==> src/rtl/axis_packet_fifo.sv <==
// Store-and-forward AXI4-Stream packet FIFO. Packets longer than DEPTH fall back to cut-through.
// Latency: a packet's first beat appears on m_* the cycle after its tlast beat is pushed.
// Backpressure: s_tready=0 only while DEPTH beats are stored. m_tvalid holds until the head beat is popped.
// Ports: CLK, RST_N (synchronous, active-low); s_t* beat input with s_tready;
//        m_t* head-beat output with m_tready; occupancy, pkt_count, and sticky oversize status.
module axis_packet_fifo #(
    parameter int DATA_W = 64,
    parameter int ID_W   = 4,
    parameter int DEST_W = 4,
    parameter int USER_W = 4,
    parameter int DEPTH  = 32
) (
    input  logic                         CLK,
    input  logic                         RST_N,
    input  logic [DATA_W-1:0]            s_tdata,
    input  logic [DATA_W/8-1:0]          s_tstrb,
    input  logic [DATA_W/8-1:0]          s_tkeep,
    input  logic                         s_tlast,
    input  logic [ID_W-1:0]              s_tid,
    input  logic [DEST_W-1:0]            s_tdest,
    input  logic [USER_W-1:0]            s_tuser,
    input  logic                         s_tvalid,
    output logic                         s_tready,
    output logic [DATA_W-1:0]            m_tdata,
    output logic [DATA_W/8-1:0]          m_tstrb,
    output logic [DATA_W/8-1:0]          m_tkeep,
    output logic                         m_tlast,
    output logic [ID_W-1:0]              m_tid,
    output logic [DEST_W-1:0]            m_tdest,
    output logic [USER_W-1:0]            m_tuser,
    output logic                         m_tvalid,
    input  logic                         m_tready,
    output logic [$clog2(DEPTH+1)-1:0]   occupancy,
    output logic [$clog2(DEPTH+1)-1:0]   pkt_count,
    output logic                         oversize
);

    localparam int KEEP_W = DATA_W / 8;
    localparam int AW     = $clog2(DEPTH);
    localparam int CW     = $clog2(DEPTH + 1);
    localparam int EW     = DATA_W + 2 * KEEP_W + 1 + ID_W + DEST_W + USER_W;
    localparam logic [CW-1:0] FULL = CW'(DEPTH);

    logic [EW-1:0] mem [DEPTH];
    logic [AW-1:0] wr_ptr;
    logic [AW-1:0] rd_ptr;
    logic          cut_through;
    // Set once the oversized packet's own tlast beat has been written. Any later
    // tlast pushed during cut-through belongs to a following packet and must be counted.
    logic          tail_in;
    logic          push;
    logic          pop;
    logic          cnt_inc;
    logic          cnt_dec;

    assign s_tready = (occupancy != FULL);
    assign m_tvalid = (occupancy != '0) & ((pkt_count != '0) | cut_through);
    assign push     = s_tvalid & s_tready;
    assign pop      = m_tvalid & m_tready;

    assign {m_tdata, m_tstrb, m_tkeep, m_tlast, m_tid, m_tdest, m_tuser} = mem[rd_ptr];

    // The oversized packet never counts as a complete packet. Its tlast is neither
    // added on push nor removed on pop.
    assign cnt_inc = push & s_tlast & ~(cut_through & ~tail_in);
    assign cnt_dec = pop & m_tlast & ~cut_through;

    always_ff @(posedge CLK) begin
        if (push) begin
            mem[wr_ptr] <= {s_tdata, s_tstrb, s_tkeep, s_tlast, s_tid, s_tdest, s_tuser};
        end
    end

    always_ff @(posedge CLK) begin
        if (!RST_N) begin
            wr_ptr      <= '0;
            rd_ptr      <= '0;
            occupancy   <= '0;
            pkt_count   <= '0;
            cut_through <= 1'b0;
            tail_in     <= 1'b0;
            oversize    <= 1'b0;
        end else begin
            if (push) wr_ptr <= wr_ptr + 1'b1;
            if (pop)  rd_ptr <= rd_ptr + 1'b1;

            if (push & ~pop)      occupancy <= occupancy + 1'b1;
            else if (pop & ~push) occupancy <= occupancy - 1'b1;

            if (cnt_inc & ~cnt_dec)      pkt_count <= pkt_count + 1'b1;
            else if (cnt_dec & ~cnt_inc) pkt_count <= pkt_count - 1'b1;

            if (cut_through) begin
                // While in cut-through, the head packet is the oversized one, so the
                // first tlast popped ends cut-through.
                if (pop & m_tlast) begin
                    cut_through <= 1'b0;
                    tail_in     <= 1'b0;
                end else if (push & s_tlast) begin
                    tail_in     <= 1'b1;
                end
            end else if ((occupancy == FULL) && (pkt_count == '0)) begin
                // The FIFO is full and holds only one partial packet. Without cut-through
                // that packet could never complete, so the FIFO would deadlock.
                cut_through <= 1'b1;
                oversize    <= 1'b1;
            end
        end
    end

endmodule

==> config.mk <==
export PLATFORM = asap7
export DESIGN_NAME = axis_packet_fifo
export DESIGN_NICKNAME = d
export VERILOG_FILES = /design/src/rtl/axis_packet_fifo.sv
export SDC_FILE = /design/constraint.sdc
export NUM_CORES = 2
export LEC_CHECK = 0
export ABC_CLOCK_PERIOD_IN_PS = 400
export BUFFER_PORTS_ARGS = -buffer_cell BUFx2_ASAP7_75t_R
export CAP_MARGIN = 5
export CORE_MARGIN = 1
export CORE_UTILIZATION = 55
export CORNER = BC
export DETAILED_ROUTE_END_ITERATION = 10
export GPL_TIMING_DRIVEN = 1
export PLACE_DENSITY = 0.75
export SLEW_MARGIN = 10
export SYNTH_ARGS = -nofsm -noshare
export SYNTH_HDL_FRONTEND = slang
export SYNTH_SLANG_ARGS = --single-unit
==> constraint.sdc <==
# times in ps, capacitances in fF
create_clock -name CLK -period 400 [get_ports CLK]
set_input_delay 40 -clock CLK [delete_from_list [all_inputs] [get_ports CLK]]
set_output_delay 40 -clock CLK [all_outputs]
set_load 1 [all_outputs]
Word level (Yosys, flattened, before mapping). Memories as Yosys holds them, arrays and structs flattened. A register that Yosys moved wholly into a read port is not among the register bits. Cells that the tools add are included.

Add/subtract/negate cells: 6. Multiply operators: 0. Divide/modulo/power cells: 0. Order comparisons: 0. Eq/ne operators: 2. Shift-type cells: 0. Multiplexer cells: 13. Bitwise logic cells: 20. Reductions and logical operators: 9.

Operator list (count): two-way mux 6 bit (4); adder 6 x 1 -> 6 bit (second input constant) (2); AND 1 bit (12); nonzero test 6 bit (2); subtractor 6 x 1 -> 6 bit (second input constant) (2); adder 5 x 1 -> 5 bit (second input constant) (2); two-way mux 5 bit (2); two-way mux 1 bit (7); inverter 1 bit (7); equality test 6 bit (second input constant) (1); zero test 6 bit (1); inequality test 6 bit (second input constant) (1); nonzero test 2 bit (3); AND reduction 2 bit (2); logical AND 1 bit (1); OR 1 bit (1).

Register bits: 25. Bits in latches: 0. Bits in writable memories: 2976. ROM bits: 0. Input bits: 97. Output and inout port bits: 108. Logic and storage cells: 58. Memories kept: 1.

Memory list: mem (words 32, bits a word 93, rd ports 1, clocked after Yosys merged registers in 1, write ports 1, line 44) `logic [EW-1:0] mem [DEPTH];`.

Depth between registers and ports, before layout.
Depth in word-level cells: 9. Gate-level depth with buffers: 13. Mapped depth without buffers: 12.

Worst setup path before layout. No wires, ideal clock.

Path kind: reg-to-reg. Start point: register pkt_count[0]. End point: register occupancy[5]. Setup time: 15.0 ps. Arrival time: 310.3 ps. Data required time: 385.0 ps. Slack: 74.7 ps. Stages on the path, launching flop included: 14. Path buffers: 1. Period minus slack after synthesis: 325.3 ps. Path through: DFFHQNx1 AND3x1 AND3x1 AND2x2 AOI21x1 AO21x1 BUFx2 INVx1 FAx1 FAx1 AND5x1 AO21x1 XNOR2x2 AND2x2.

Longest elaborated chain between the ends: 7. Elaborated cells on any way between the ends: 9. Those cells by class: mux: 1; bitwise: 6; reduce/logical: 2.

Ends and longest elaborated chain: start: declaration (line 34) `output logic [$clog2(DEPTH+1)-1:0] pkt_count,`; start signal: assignment (line 90) `if (cnt_inc & ~cnt_dec) pkt_count <= pkt_count + 1'b1;`; start signal: assignment (line 91) `else if (cnt_dec & ~cnt_inc) pkt_count <= pkt_count - 1'b1;`; nonzero test 6 bit (*) (line 57) `assign m_tvalid = (occupancy != '0) & ((pkt_count != '0) | cut_through);`; OR 1 bit (*) (line 57); AND 1 bit (*) (line 57); named net m_tvalid (line 31) `output logic m_tvalid,`; AND 1 bit (*) (line 59) `assign pop = m_tvalid & m_tready;`; inverter 1 bit (line 87) `if (push & ~pop) occupancy <= occupancy + 1'b1;`; AND 1 bit (line 87); two-way mux 6 bit / nonzero test 2 bit (equally long branches); end signal: assignment (line 87); end signal: assignment (line 88) `else if (pop & ~push) occupancy <= occupancy - 1'b1;`; end: declaration (line 33) `output logic [$clog2(DEPTH+1)-1:0] occupancy,`.

Mark *: on every way through the listed nets, which the timed path passes. The rest lies on a longest branch. A chain may end at the register's enable or synchronous reset.

==> results_dict.tcl <==
set metrics [dict create \
    status "finished, violations left" \
    violations "negative setup slack" \
    use_m3_pct 29.6 \
    die_x_microns 62.4 \
    final_hold_viol_count 0 \
    synth_top_area_cell "DFFHQNx1" \
    post_drt_wl_per_cell_microns 3.03 \
    grt_max_degree 66 \
    use_m2_pct 37.3 \
    antenna_left 0 \
    routed_wl_microns 51200 \
    clkSinkCount 3006 \
    grt_overflow_total 0 \
    top_usage_layer "M2" \
    cts.path.max_buffers 4 \
    synthCells 16100 \
    ys.flop_type "DFFHQNx1" \
    vias 142000 \
    synth_area_leaders "DFFHQNx1 44%, AO21x1 21%, NOR2x1 13%" \
    clk_pin_slew_ps 22 \
    setup_ws_ps -67.9 \
    max_freq_ghz 2.14 \
    min_path_type "in -> reg" \
    dpl.cell_count 16100 \
    ys_seq_elements 3006 \
    synthTopCellsByCount "4765 x AO21x1, 3006 x DFFHQNx1, 3002 x NOR2x1" \
    avgSynthCellArea_sq_um 0.125 \
    synth.distinct_cells 38 \
    synth.net_count 16200 \
    drive_above_1_share_pct 22.6 \
    drtPass1Iterations 6 \
    dr_wl_m4_microns 7690 \
    synth_top_area_share_pct 43.7 \
    netlist_area_sq_um 2010 \
    yosysMostFrequentCell "AO21x1" \
    ir_drop_mv 7.76 \
    place_area_sq_um 2000 \
    rows 223 \
    cts_tree "done" \
    portBuffers 204 \
    final_area_sq_um 2160 \
    cp-end-kind "output port" \
    cp.arrival_ps 428 \
    fillCellCount 18000 \
    drc 0 \
    core_sq_um 3640 \
    fin_worst_skew_ps 11.6 \
    worstSetupStartpointType "register" \
    ys_warn_count 1 \
    grt_use_m4_pct 3.65 \
    fin_cells 16900 \
    wl_m2_microns 18700 \
    layout.nets 16200 \
    htreeDepth 4 \
    maxSlewHeadroom_pct 35.1 \
    drt_first_iter_violations 3988 \
    start_util_pct 55.2 \
    via_per_inst 8.43 \
    setup_violations 93 \
    crit_required_ps 360 \
    syn_to_final_growth_pct 7.65 \
    grt.total_usage_pct 14.8 \
    wl_m3_microns 24100 \
    crit_fanout 53 \
    cts-root-buf "BUFx16f" \
    cap_viol_max_count 0 \
    dp_hpwl_microns 30600 \
    period_share_pct 117 \
    dp_slack_ps 44.3 \
    cts_buffers 156 \
    antenna_cells 0 \
    crit_type "reg -> out" \
    grt_pass1_wl_microns 72600 \
    tightest_slew_ps 208 \
    grt_pass1_vias 121000 \
    rsz0062_at_grt "yes" \
    place_congestion 0.578 \
    power_leakage_nw 1580 \
    fin_hold_ws_ps 13.8 \
    dieArea_sq_um 3890 \
    die_y_microns 62.4 \
    synthArstFlopShare_pct 0 \
    clock_latency_ps 102 \
    slew_viol_final 0 \
    synth-seq-area-share_pct 43.7 \
    power.density_nw_per_um2 16200 \
    total_power_mw 35.0 \
    finalCriticalPeriod_ps 468 \
    num_io_pins 205 \
]
==> sequential cells by signal, indices dropped and copies added (netlist names), named ones only <==
register	flops
cut_through	1
mem	2976
occupancy	6
oversize	1
pkt_count	6
rd_ptr	5
tail_in	1
wr_ptr	5
==> path summary, 6_finish.rpt <==
kind,from,depth (start not counted),end,slack [ps]
worst max-delay path,register,9,m_tdata[38],-68
worst min-delay path,s_tdata[61],5,mem[21][90],14
worst max register to register,occupancy[3],9,mem[16][42],40
worst min register to register,rd_ptr[3],2,register,48
==> final cells by class <==
class                      count  area [sq um]  share of cell area (%)
timing repair inverter         1         0.117                 0.00540
clock inverter                39          4.11                   0.190
inverter                     579          25.9                    1.20
sequential                  3006           877                    40.6
multi-input combinational  10900           990                    45.8
tap                          671          19.6                   0.906
timing repair buffer        1449           160                    7.40
clock buffer                 241          83.7                    3.88
==> repair_timing <==
| item | 4_1_cts | 5_1_grt |
|---|---|---|
| gates resized for setup | 247 | 339 |
| pin swaps | 21 | 94 |
| setup buffers | 23 | 103 |
| setup endpoints to repair | 93 | 93 |
| hold buffers | 380 | 0 |
| cloned | 17 | 62 |
| hold endpoints to repair | 3006 | 0 |
==> cells in the final DEF (no fill, tap or decap), types with 43 or more instances in the layout <==
cell type  synthesis  final
BUFx3            148    473
OAI21x1          129    129
OR3x1            291    291
BUFx6f            22    245
BUFx2           1381    555
NAND2x1          589    586
INVx1            578    574
OA211x2          633    633
DFFHQNx1        3006   3001
AOI21x1           43     43
NOR2x1          3002   3001
OA21x2           138    138
BUFx12f            3    118
AND2x2          1046    993
AND3x1           187    177
BUFx4f            19     55
AO21x1          4765   4741
BUFx24             0    159
OR2x2             54     54
==> where the power goes <==
| group | switching, mW | internal [mW] | leakage, nW |
|---|---|---|---|
| Clock | 4.19 | 6.27 | 88.3 |
| Combinational | 4.91 | 5.77 | 1100 |
| Sequential | 0.765 | 13.1 | 387 |
| Total | 9.86 | 25.1 | 1580 |
==> worst max-delay path, stage by stage, from the launching register on <==
cell,delay [ps]
DFFHQNx3,61
BUFx12f,21
BUFx4f,15
BUFx16f,16
OA211x2,63
OR3x1,21
AO21x1,15
OA211x2,25
AO21x2,23
BUFx3,16
==> metal layers <==
layer  up-vias  share of wire, %
M3       10500                47
M2       78300                36
M4         532                15
M7           -                 0
M5           2               1.5
M6           0                 0
M1       53200                 -
==> per-stage QoR <==
step | utilization [%] | TNS [ps]
final | 59.4 | -2460
after global routing | 59.4 | -3582
after CTS | 58.5 | -3119
after detailed placement | 54.9 | 0
after global placement | 54.9 | 0
after floorplan | - | 0
==> cells by family (layout without fill, tap and decap cells) <==
kind of cell               after synthesis  after routing  synth area share, %
and+or+nand+nor                       5184           5184                 22.6
AOI/OAI and AO/OA                     5727           5727                 26.3
xor gates and xnor gates                12             12               0.0966
DFF                                   3006           3006                 43.7
buffers and inverters                 2154           2309                 7.25
adders and majority gates                2              2               0.0203
Note: power is estimated with default switching activity, not from simulation.
